## config.mk

```make
export PLATFORM = asap7
export DESIGN_NAME = ftdi_tx_arbiter
export DESIGN_NICKNAME = d
export VERILOG_FILES = /design/src/rtl/ftdi_tx_arbiter.sv
export SDC_FILE = /design/constraint.sdc
export NUM_CORES = 1
export LEC_CHECK = 0
export BUFFER_PORTS_ARGS = -buffer_cell BUFx2_ASAP7_75t_R
export CORE_UTILIZATION = 50
export CORNER = BC
export DETAILED_ROUTE_END_ITERATION = 10
export PLACE_DENSITY = 0.79
export SYNTH_ARGS = -nofsm -noshare
export SYNTH_HDL_FRONTEND = slang
export SYNTH_SLANG_ARGS = --single-unit
```

## constraint.sdc

```tcl
# times in ps, capacitances in fF
create_clock -name clk -period 180 [get_ports clk]
set_input_delay 36 -clock clk [delete_from_list [all_inputs] [get_ports clk]]
set_output_delay 36 -clock clk [all_outputs]
set_load 2 [all_outputs]
```

## src/rtl/ftdi_tx_arbiter.sv

```systemverilog
// Round-robin arbiter sharing one FTDI UART transmitter among N_REQ byte producers.
// Optional: define FTDI_ARB_LOCK_EN to add req_lock for contiguous multi-byte packets.
module ftdi_tx_arbiter #(
  parameter int N_REQ    = 4,
  parameter int ID_WIDTH = 2,
  parameter int TIMEOUT  = 1024
) (
  input  logic                  clk,
  input  logic                  reset,
  input  logic [N_REQ-1:0]      req,
  input  logic [8*N_REQ-1:0]    req_data,
`ifdef FTDI_ARB_LOCK_EN
  input  logic [N_REQ-1:0]      req_lock,
`endif
  output logic [N_REQ-1:0]      req_ack,
  output logic [7:0]            tx_data,
  output logic                  tx_start,
  input  logic                  tx_ready,
  output logic [ID_WIDTH-1:0]   grant_id,
  output logic                  busy,
  output logic                  drop
);

  localparam int CW = (TIMEOUT > 0) ? $clog2(TIMEOUT + 1) : 1;

  typedef enum logic [1:0] {S_IDLE, S_ISSUE, S_BUSY} state_t;

  state_t              state_q, state_d;
  logic [ID_WIDTH-1:0] rr_ptr_q, rr_ptr_d;
  logic [ID_WIDTH-1:0] grant_id_q, grant_id_d;
  logic [N_REQ-1:0]    req_ack_q, req_ack_d;
  logic [7:0]          tx_data_q, tx_data_d;
  logic                tx_start_q, tx_start_d;
  logic                busy_q, busy_d;
  logic                drop_q, drop_d;
  logic [CW-1:0]       cnt_q, cnt_d;

  logic [ID_WIDTH-1:0] win, idx;
  logic                win_vld;
  logic [7:0]          win_byte;
  logic                grant, timeout_hit;

  // Winner search: first set req starting just after the last winner.
  always_comb begin
    win     = '0;
    win_vld = 1'b0;
    idx     = '0;
    for (int k = 1; k <= N_REQ; k++) begin
      idx = ID_WIDTH'((int'(rr_ptr_q) + k) % N_REQ);
      if (!win_vld && req[idx]) begin
        win_vld = 1'b1;
        win     = idx;
      end
    end
`ifdef FTDI_ARB_LOCK_EN
    for (int i = 0; i < N_REQ; i++) begin
      if (grant_id_q == ID_WIDTH'(i) && req_lock[i] && req[i]) begin
        win_vld = 1'b1;
        win     = grant_id_q;
      end
    end
`endif
  end

  always_comb begin
    win_byte = '0;
    for (int i = 0; i < N_REQ; i++)
      if (win == ID_WIDTH'(i)) win_byte = req_data[8*i +: 8];
  end

  assign grant       = (state_q == S_IDLE) && tx_ready && win_vld;
  assign timeout_hit = (TIMEOUT != 0) && (cnt_q == CW'(TIMEOUT));

  always_ff @(posedge clk) begin
    if (reset) state_q <= S_IDLE;
    else       state_q <= state_d;
  end

  always_comb begin
    state_d = state_q;
    case (state_q)
      S_IDLE:  if (grant) state_d = S_ISSUE;
      S_ISSUE: begin
        if (!tx_ready)        state_d = S_BUSY;
        else if (timeout_hit) state_d = S_IDLE;
      end
      S_BUSY:  if (tx_ready) state_d = S_IDLE;
      default: state_d = S_IDLE;
    endcase
  end

  always_comb begin
    tx_data_d  = tx_data_q;
    grant_id_d = grant_id_q;
    rr_ptr_d   = rr_ptr_q;
    cnt_d      = cnt_q;
    for (int i = 0; i < N_REQ; i++)
      req_ack_d[i] = grant && (win == ID_WIDTH'(i));
    tx_start_d = (state_q == S_ISSUE) && (state_d == S_ISSUE);
    drop_d     = (state_q == S_ISSUE) && tx_ready && timeout_hit;
    busy_d     = (state_d != S_IDLE);
    if (grant) begin
      tx_data_d  = win_byte;
      grant_id_d = win;
      rr_ptr_d   = win;
      cnt_d      = '0;
    end else if (state_q == S_ISSUE && TIMEOUT != 0) begin
      cnt_d = cnt_q + 1'b1;
    end
  end

  always_ff @(posedge clk) begin
    if (reset) begin
      rr_ptr_q   <= ID_WIDTH'(N_REQ - 1);
      grant_id_q <= '0;
      req_ack_q  <= '0;
      tx_data_q  <= '0;
      tx_start_q <= 1'b0;
      busy_q     <= 1'b0;
      drop_q     <= 1'b0;
      cnt_q      <= '0;
    end else begin
      rr_ptr_q   <= rr_ptr_d;
      grant_id_q <= grant_id_d;
      req_ack_q  <= req_ack_d;
      tx_data_q  <= tx_data_d;
      tx_start_q <= tx_start_d;
      busy_q     <= busy_d;
      drop_q     <= drop_d;
      cnt_q      <= cnt_d;
    end
  end

  assign req_ack  = req_ack_q;
  assign tx_data  = tx_data_q;
  assign tx_start = tx_start_q;
  assign grant_id = grant_id_q;
  assign busy     = busy_q;
  assign drop     = drop_q;

endmodule

```

==> results.md, run 1 <==
* Outcome: finished with violations
* Failing checks: setup timing
* Skew-Pair Late Insertion Delay at 37 ps
* WL final at 609 µm
* Area growth syn-to-layout at 28.0%
* Total power at 0.718 mW
* M2 wire length at 237 µm
* Pleak at 25.8 nW
* Largest net degree at the start of global routing at 21
* H-tree lvl count at 2
* CTS root buffer: BUFx2
* Crit Reg-Reg Startpoint: state_q[0]$_SDFF_PP0_
* Final Hold Viols at 0
* Critical path's slowest cell: DFFHQNx1
* Beginning of the critical path: state_q[0]$_SDFF_PP0_
* Max-cap viol count at 0
* CTS tree: done
* Pre-antenna DRT Iters at 4
* Largest area contributor in the netlist: DFFHQNx1
* M3 wire length at 282 µm
* Die H at 9.84 µm
* Syn_nets at 279
* Cell count after synthesis at 240
* Syn Area/Cell at 0.128 µm²
* Routability cong. at 0.539
* Placed Cells at 366
* CP Data Arrival Time at 211 ps
* Max IR drop VDD at 4.61 mV
* Sequential area share after synthesis at 30.4%
* Vias/cell at 6.50
* Pre-CTS WS at -11.8 ps
* Grt ovf at 0
* Share of post-route cells with drive strength above 1 at 55.1%
* Final net count at 361
* Number of global-route vias before repair at 2317
* Starting DRC count in detailed routing at 44
* Synth cell types at 32
* Filler cells at 303
* Initial Util at 52.2%
* Num CTS Buffers at 5
* Non-filler cells, final at 379
* Post-DP HPWL at 469 µm
* Synthesized cell area at 30.7 µm²
* Power per cell area at 18300 nW/µm²
* Clock Path Buffers at 2
* Via Count at 2465
* DR WL/cell at 1.61 µm
* # diodes at 0
* Die Footprint at 96.7 µm²
* CP delay by family, top: simple AND/OR/NAND/NOR gates
* Critical Path Start Type: flip-flop
* Area after DPL at 38.0 µm²
* CP Data Required Time at 211 ps
* Setup repair after global routing missed its margin: yes
* CP peak stage delay at 48 ps
* Port bufs at 55
* Max Slew Vio Count at 0
* DR top layer: M5
* Max FO, Critical Path at 4
* Hold buffers post-CTS at 0
* Core box area at 58.8 µm²
* Warnings from Yosys at 1
* Final setup violation count at 2
* Final Core Density at 66.8%
* Fin crit period at 181 ps
* Top cells by area, synth: DFFHQNx1 30%, AND2x2 8.5%, AO31x2 6.1%
* Clock sink count at 32
* Critical path type: flip-flop to flip-flop
* IO Count at 56
* Worst slew margin at 82.8%
* Post-route cell area at 39.3 µm²
* Fin crit share at 100%
* Final setup margin at -0.621 ps
* Routed wl M4 at 58 µm
* Top-area cell type share of the netlist area at 30.4%
* FP Rows at 28
* Die W at 9.84 µm
* Clock slew at reported path FFs at 23 ps
* # DRC at 0
* F_max at 5.54 GHz
* First-pass GRT wire length at 998 µm
* Buffers & Inverters on Critical Path at 0
* Critical-path cell list: OR2x2 > OR5x1 > OR3x1 > XOR2x2 > AND2x2
* Skew final at 2.59 ps
* GRT Resource Usage Total at 7.88%
* FF+latch count, synth at 32
* Antenna viol nets, final at 0
* Least-Margin Pin Slew at 55.1 ps
* Worst Hold Launch: tx_ready
* Crit end category: flip-flop
* Hold Crit Class: input pin to flip-flop
-- power breakdown --
| part | leakage, nW | switching (mW) | internal (mW) |
|---|---|---|---|
| Clock | 0.538 | 0.0962 | 0.0848 |
| Combinational | 20.1 | 0.114 | 0.123 |
| Sequential | 5.18 | 0.00810 | 0.292 |
| Total | 25.8 | 0.218 | 0.500 |
-- per-layer routing --
metal  vias to the layer above  track usage, %
M7                           -               0
M6                           0               0
M5                           0            3.12
M4                          28            2.75
M3                         144            15.3
M2                        1269            17.2
M1                        1024               -
-- kinds of logic after synthesis --
group                  synth area share, %
AO/OA/AOI/OAI                         24.8
XOR/XNOR                              2.09
buffers and inverters                 11.9
flip-flops                            30.4
AND/OR/NAND/NOR                       30.8
-- registers in the layout (all words and copies together) (netlist names) --
register  count
busy          1
cnt_q        11
drop          1
grant_id      2
req_ack       4
rr_ptr_q      2
state_q       2
tx_data       8
tx_start      1
-- timing repair --
| action | 4_1_cts | 5_1_grt |
|---|---|---|
| endpoints found under the hold margin | 0 | 0 |
| setup buffers | 2 | 1 |
| gates resized for setup | 6 | 1 |
| endpoints found under the setup margin | 9 | 10 |
| pin swaps | 11 | 3 |
| gates cloned | 2 | 0 |
-- cell type report --
class	count	area (µm²)	share of cell area, %
inverters	35	1.56	3.97
clock buffers	7	0.671	1.71
repair buffers	96	8.24	21.0
multi-input cells	152	17.8	45.3
flip-flops and latches	32	9.33	23.7
well taps	56	1.63	4.16
clock inverters	1	0.0729	0.186
-- per-stage QoR --
stage	hold WS (ps)	setup TNS (ps)
floorplan	40.8	-78.2
global placement	43.4	-68.2
detailed placement	44.3	-79.9
CTS	13.5	-5.54
global route	12.3	-20.4
finish	14.7	-0.664
-- final timing paths --
path / slack [ps] / end / cells past startpoint
worst max-delay path: -0.6 / cnt_q[9]$_SDFFE_PP0P_ / 5
worst min-delay path: 15 / drop$_SDFF_PP0_ / 2
worst max register to register: -0.6 / cnt_q[9]$_SDFFE_PP0P_ / 5
worst min register to register: 44 / grant_id[0]$_SDFFE_PP0P_ / 2
-- layout by cell type, fill, tap and decap left out, types with 2 or more instances in the layout --
| cell | netlist | routed |
|---|---|---|
| BUFx2 | 7 | 61 |
| INVx1 | 33 | 33 |
| DFFHQNx1 | 32 | 32 |
| AND2x2 | 30 | 30 |
| BUFx3 | 8 | 30 |
| AND4x1 | 18 | 18 |
| AND3x1 | 13 | 12 |
| OR4x1 | 11 | 11 |
| BUFx6f | 6 | 11 |
| AOI221x1 | 9 | 9 |
| OA21x2 | 9 | 9 |
| NAND2x1 | 8 | 8 |
| AO31x2 | 8 | 8 |
| AO222x2 | 8 | 8 |
| OR2x2 | 8 | 8 |
| OR3x1 | 6 | 5 |
| XOR2x2 | 3 | 3 |
| INVx2 | 2 | 2 |
| AND3x2 | 1 | 2 |
| AO21x1 | 3 | 2 |
| AOI22x1 | 2 | 2 |
| AND5x1 | 2 | 2 |
| OR5x1 | 2 | 2 |
| OAI21x1 | 2 | 2 |
-- cells in the mapped netlist --
cell type and instances:
AND2x2 30, AND3x1 13, AND3x2 1, AND4x1 18
AND5x1 2, AO21x1 3, AO221x1 1, AO222x2 8
AO22x1 2, AO31x2 8, AO32x1 1, AOI211x1 1
AOI21x1 1, AOI221x1 9, AOI22x1 2, BUFx2 7
BUFx3 8, BUFx6f 6, DFFHQNx1 32, INVx1 33
INVx2 2, NAND2x1 8, NAND3x1 1, NOR2x1 1
OA21x2 9, OAI21x1 2, OR2x2 8, OR3x1 6
OR4x1 11, OR5x1 2, XNOR2x2 1, XOR2x2 3
(Power assumes the default switching activity.)
==> inputs of run 2 (changes only) <==
--- a/config.mk
+++ b/config.mk
@@ -5,10 +5,12 @@
 export SDC_FILE = /design/constraint.sdc
 export NUM_CORES = 1
 export LEC_CHECK = 0
+export ABC_AREA = 1
 export BUFFER_PORTS_ARGS = -buffer_cell BUFx2_ASAP7_75t_R
-export CORE_UTILIZATION = 50
+export CORE_UTILIZATION = 51
 export CORNER = BC
 export DETAILED_ROUTE_END_ITERATION = 10
+export GPL_ROUTABILITY_DRIVEN = 0
 export PLACE_DENSITY = 0.79
 export SYNTH_ARGS = -nofsm -noshare
 export SYNTH_HDL_FRONTEND = slang
==> run 2 against run 1 <==
Compared with the run above:
- the run still ends with setup timing unresolved
- clock skew up 0.31 ps
- worst hold slack gained 9.2 ps
- routed wire length up 6.1%
- non-clock buffer count up 5
- sequential power up 18%
- largest power group is now combinational cells
- clock-buffer cell count did not move
==> results.md, run 2 <==
* Outcome: finished with violations
* Failing checks: setup timing
* Final setup margin at -55.8 ps
* Async S/R FF share, synth at 0%
* Die W at 10.2 µm
* Skew final at 2.90 ps
* FP Rows at 30
* Vias/cell at 5.79
* Buffers & Inverters on Critical Path at 3
* CP delay by family, top: simple AND/OR/NAND/NOR gates
* Pre-antenna DRT Iters at 2
* Number of global-route vias before repair at 2505
* Num CTS Buffers at 5
* CP peak stage delay at 41 ps
* Syn_nets at 324
* Fin crit period at 236 ps
* Crit end category: flip-flop
* Post-DP HPWL at 534 µm
* # DRC at 0
* Largest register FFs at 11
* Antenna viol nets, final at 0
* Final Core Density at 67.8%
* Max FO, Critical Path at 11
* Synth cell count leaders: 61 x NAND2x1, 47 x INVx1, 35 x NAND3x1, 32 x DFFHQNx1, 19 x NOR2x1
* # diodes at 0
* CP Data Arrival Time at 266 ps
* Die H at 10.2 µm
* CP Data Required Time at 210 ps
* Fin crit share at 131%
* Pre-CTS WS at -55.8 ps
* First-pass GRT wire length at 1.04 mm
* Clock sink count at 32
* Skew-Pair Late Insertion Delay at 37 ps
* Max-cap viol count at 0
* Post-route cell area at 45.1 µm²
* Hold WS at 23.9 ps
* Area after DPL at 43.5 µm²
* Largest net degree at the start of global routing at 12
* Via Count at 2561
* Most flop-heavy register: cnt_q
* Starting DRC count in detailed routing at 42
* Max IR drop VDD at 11.3 mV
* DR WL/cell at 1.46 µm
* Clock slew at reported path FFs at 24 ps
* Commonest non-fill, non-tap cell in the layout: BUFx2
* WL final at 646 µm
* Top cells by area, synth: DFFHQNx1 27%, NAND3x1 16%, NAND2x1 15%
* Initial Util at 52.1%
* Crit-path most repeated cell: NAND2x1
* Die Footprint at 105 µm²
* Largest area contributor in the netlist: DFFHQNx1
* Clock Path Buffers at 2
* Top-area cell type share of the netlist area at 26.9%
* Pleak at 30.8 nW
* Final net count at 420
* Area growth syn-to-layout at 30.2%
* Power per cell area at 37900 nW/µm²
* Count leader, synth: NAND2x1
* Critical path's slowest cell: DFFHQNx1
* Warnings from Yosys at 1
* Core box area at 66.5 µm²
* Port bufs at 55
* IO Count at 56
* Final setup violation count at 29
* Critical Path Start Type: flip-flop
* Synth cell types at 28
* Setup repair after global routing missed its margin: yes
* GRT Resource Usage Total at 7.96%
* Critical path type: flip-flop to flip-flop
* CTS tree: done
* Total power at 1.71 mW
* Cell count after synthesis at 285
* Critical-path cell list: BUFx6f > BUFx6f > NAND2x2 > NAND2x2 > NAND2x1 > NAND2x1 > NOR2x1 > OAI21x1 > NAND2x2 > BUFx6f > NAND3x1 > NAND2x1 > OAI21x1 > NAND2x1
* Least-Margin Pin Slew at 42.9 ps
* Grt ovf at 0
* F_max at 4.24 GHz
* Hold Crit Class: input pin to flip-flop
* FF+latch count, synth at 32
* CTS root buffer: BUFx2
* Share of post-route cells with drive strength above 1 at 37.7%
* Sequential area share after synthesis at 26.9%
* Syn Area/Cell at 0.121 µm²
* Filler cells at 362
* H-tree lvl count at 2
* Worst slew margin at 86.6%
* Final Hold Viols at 0
* Ys flop type: DFFHQNx1
* Synthesized cell area at 34.6 µm²
* Most frequent cells in the layout: 61 x BUFx2, 58 x NAND2x1, 46 x INVx1, 35 x NAND3x1, 32 x DFFHQNx1
* Max Slew Vio Count at 0
[run 2: through the flow]
| stage | setup TNS [ps] | std cells |
|---|---|---|
| after floorplan | -1107 | 285 |
| after global placement | -1116 | 430 |
| after detailed placement | -1241 | 430 |
| after CTS | -1118 | 441 |
| after global routing | -1332 | 442 |
| final | -1132 | 442 |
[run 2: worst reg2reg max path, stage delays in order, from the launching register on]
cell and delay, ps:
DFFHQNx1 41, BUFx6f 20, BUFx6f 19, NAND2x2 9
NAND2x2 10, NAND2x1 15, NAND2x1 12, NOR2x1 14
OAI21x1 12, NAND2x2 15, BUFx6f 20, NAND3x1 11
NAND2x1 12, OAI21x1 9, NAND2x1 9
[run 2: worst paths after layout]
kind	startpoint	end	slack, ps	cells after the start
setup / recovery	rr_ptr_q[0]$_SDFFE_PP1P_	tx_data[5]$_SDFFE_PP0P_	-56	14
hold / removal	reset	state_q[1]$_SDFF_PP0_	24	3
setup reg to reg	rr_ptr_q[0]$_SDFFE_PP1P_	tx_data[5]$_SDFFE_PP0P_	-56	14
hold reg to reg	cnt_q[10]$_SDFFE_PP0P_	cnt_q[10]$_SDFFE_PP0P_	47	2
[run 2: area by class of cell]
cell class | count | area [µm²] | area share, %
clock buffers | 7 | 0.671 | 1.49
clock inverters | 1 | 0.0729 | 0.162
inverters | 48 | 2.17 | 4.82
multi-input cells | 193 | 21.9 | 48.6
flip-flops and latches | 32 | 9.33 | 20.7
well taps | 60 | 1.75 | 3.88
repair buffers | 101 | 9.20 | 20.4
[run 2: metal layers]
layer	global-route usage (%)	share of wire, %	wire length (µm)	vias up
M6	0	0	0	0
M3	16.9	50	323	126
M1	-	-	-	1080
M5	3.88	6.0	39	0
M4	1.84	7.0	45	38
M2	16.0	37	238	1317
M7	0	0	0	-
[run 2: kinds of logic (layout without fill, tap and decap cells)]
| logic type | after synthesis | after routing | synth area share (%) |
|---|---|---|---|
| simple gates | 161 | 161 | 51.2 |
| flops | 32 | 32 | 26.9 |
| xor+xnor | 2 | 2 | 0.968 |
| buf+inv | 60 | 157 | 11.2 |
| compound gates | 30 | 30 | 9.73 |
[run 2: power by group]
part | internal [mW] | switching, mW
registers | 0.338 | 0.0165
clock network | 0.0850 | 0.0983
logic | 0.491 | 0.681
[run 2: repair_timing]
action	CTS	global route
pin swaps	0	1
hold buffers	0	0
resized for setup	5	5
cloned	1	1
setup endpoints to repair	29	29
setup buffers	2	0
==> inputs of run 3 (changes only) <==
--- a/config.mk
+++ b/config.mk
@@ -7,11 +7,11 @@
 export LEC_CHECK = 0
 export ABC_AREA = 1
 export BUFFER_PORTS_ARGS = -buffer_cell BUFx2_ASAP7_75t_R
-export CORE_UTILIZATION = 51
+export CORE_UTILIZATION = 60
 export CORNER = BC
 export DETAILED_ROUTE_END_ITERATION = 10
 export GPL_ROUTABILITY_DRIVEN = 0
-export PLACE_DENSITY = 0.79
+export PLACE_DENSITY_LB_ADDON = 0.12
 export SYNTH_ARGS = -nofsm -noshare
 export SYNTH_HDL_FRONTEND = slang
 export SYNTH_SLANG_ARGS = --single-unit
==> constraint.sdc (replaced) <==
# times in ps, capacitances in fF
create_clock -name clk -period 290 [get_ports clk]
set_input_delay 58 -clock clk [delete_from_list [all_inputs] [get_ports clk]]
set_output_delay 58 -clock clk [all_outputs]
set_load 2 [all_outputs]
==> run 3 against run 2 <==
Compared with the run above:
- the flow now finishes without violations
- via count shrank 7.4%
- cell count shrank 9.5%
- sequential share of layout area grew 2.4 points
- routed wire length shrank 13%
- register-to-register slack gained 91 ps
- worst setup slack gained 91 ps
- worst hold slack gained 18 ps
- sequential power shrank 38%
- critical path depth is the same
- first-iteration DRC count shrank 74%
- critical path type unchanged
- highest routed layer unchanged
==> results.md, run 3 (synthesis gave the netlist of run 2 again) <==
* Outcome: complete, no violations
* Most flop-heavy register: cnt_q
* Via Count at 2372
* DR WL/cell at 1.40 µm
* CP Data Required Time at 319 ps
* Largest net degree at the start of global routing at 24
* First-pass GRT wire length at 959 µm
* Num CTS Buffers at 5
* Port bufs at 55
* Final Hold Viols at 0
* Die W at 9.60 µm
* Fin crit period at 255 ps
* # diodes at 0
* FP Rows at 27
* Number of global-route vias before repair at 2294
* CTS root buffer: BUFx2
* Skew-Pair Late Insertion Delay at 37 ps
* Setup repair after global routing missed its margin: no
* Max Slew Vio Count at 0
* Critical path type: flip-flop to flip-flop
* GRT Resource Usage Total at 8.04%
* Die H at 9.60 µm
* Combinational share of power at 63.8%
* Grt ovf at 0
* Die Footprint at 92.1 µm²
* IO Count at 56
* Pleak at 25.9 nW
* Final net count at 384
* Clock Path Buffers at 2
* # DRC at 0
* Critical Path Start Type: flip-flop
* Vias/cell at 5.93
* Sw Share at 49.7%
* Pre-antenna DRT Iters at 4
* H-tree lvl count at 2
* CTS resizes at 0
* WL final at 561 µm
* F_max at 3.92 GHz
* Starting DRC count in detailed routing at 11
* Post-CTS setup buffers at 0
* Clock power frac at 12.2%
* Switching power of the nets at 0.456 mW
* Most frequent cells in the layout: 61 x NAND2x1, 61 x BUFx2, 47 x INVx1, 35 x NAND3x1, 32 x DFFHQNx1
* Core box area at 55.1 µm²
* CTS tree: done
* Clock sink count at 32
* Sequential power share at 24.0%
* Fin crit share at 87.9%
* Antenna viol nets, final at 0
* Setup TNS at 0 ps
* Area growth syn-to-layout at 16.7%
* Share of post-route cells with drive strength above 1 at 29.2%
* Least-Margin Pin Slew at 54.5 ps
* Power per cell area at 22700 nW/µm²
* Initial Util at 62.8%
* Final setup violation count at 0
* Max IR drop VDD at 7.78 mV
* CP Data Arrival Time at 284 ps
* Clock slew at reported path FFs at 23 ps
* Worst slew margin at 83.0%
* P_int at 0.462 mW
* Max-cap viol count at 0
* Largest register FFs at 11
* Max FO, Critical Path at 14
* Hold Crit Class: input pin to flip-flop
* Total power at 0.918 mW
* Crit end category: flip-flop
* Hold buffers post-CTS at 0
* Post-DP HPWL at 459 µm
* Skew final at 2.60 ps
-- run 3: area by class of cell --
cell class	count	area (µm²)
Multi-Input combinational cell	193	21.4
Fill cell	315	14.7
Sequential cell	32	9.33
Timing Repair Buffer	65	5.18
Inverter	48	2.16
Tap cell	54	1.57
Clock buffer	7	0.671
Clock inverter	1	0.0729
-- run 3: per-stage QoR --
stage / hold slack [ps] / cells / cell area, µm² / setup WS [ps] / utilization [%]
after floorplan: 43.2 / 285 / 34.6 / 49.0 / -
after global placement: 45.0 / 392 / 39.7 / 38.1 / 72.0
after detailed placement: 45.7 / 392 / 39.7 / 36.3 / 72.0
after CTS: 41.5 / 400 / 40.4 / 36.4 / 73.3
after global routing: 42.5 / 400 / 40.4 / 24.3 / 73.3
final: 42.0 / 400 / 40.4 / 35.0 / 73.3
-- run 3: layer usage --
layer	wire length (µm)	share of wire (%)	up-vias	track usage (%)
M7	0	0	-	0
M6	0	0	0	0
M5	20	3.6	0	2.62
M4	56	10	27	3.74
M3	266	47	112	15.4
M2	217	39	1225	17.5
M1	-	-	1008	-
-- run 3: final timing paths --
path                                          startpoint                 endpoint  slack (ps)  cells after the start
worst max register to register  rr_ptr_q[0]$_SDFFE_PP1P_  tx_data[3]$_SDFFE_PP0P_          35                     14
worst max-delay path            rr_ptr_q[0]$_SDFFE_PP1P_  tx_data[3]$_SDFFE_PP0P_          35                     14
worst min register to register    cnt_q[10]$_SDFFE_PP0P_   cnt_q[10]$_SDFFE_PP0P_          46                      2
worst min-delay path                               reset    state_q[1]$_SDFF_PP0_          42                      3
-- run 3: critical path, cell delays in order (launching register included) --
cell      delay, ps
DFFHQNx1         41
BUFx6f           23
INVx5            16
NAND2x2           9
NAND2x2          15
NAND2x2          12
AND2x2           22
NAND2x2          14
NAND2x2           9
NAND2x2          10
BUFx3            24
NAND3x1          11
NAND2x1          13
OAI21x1           9
NAND2x1           8
-- run 3: power by group through the flow --
stage	Combinational, mW	Clock (mW)	Sequential [mW]
floorplan	0.547	0	0.224
global placement	0.583	0	0.227
detailed placement	0.587	0	0.227
CTS	0.588	0.113	0.220
global route	0.609	0.118	0.221
finish	0.586	0.112	0.220
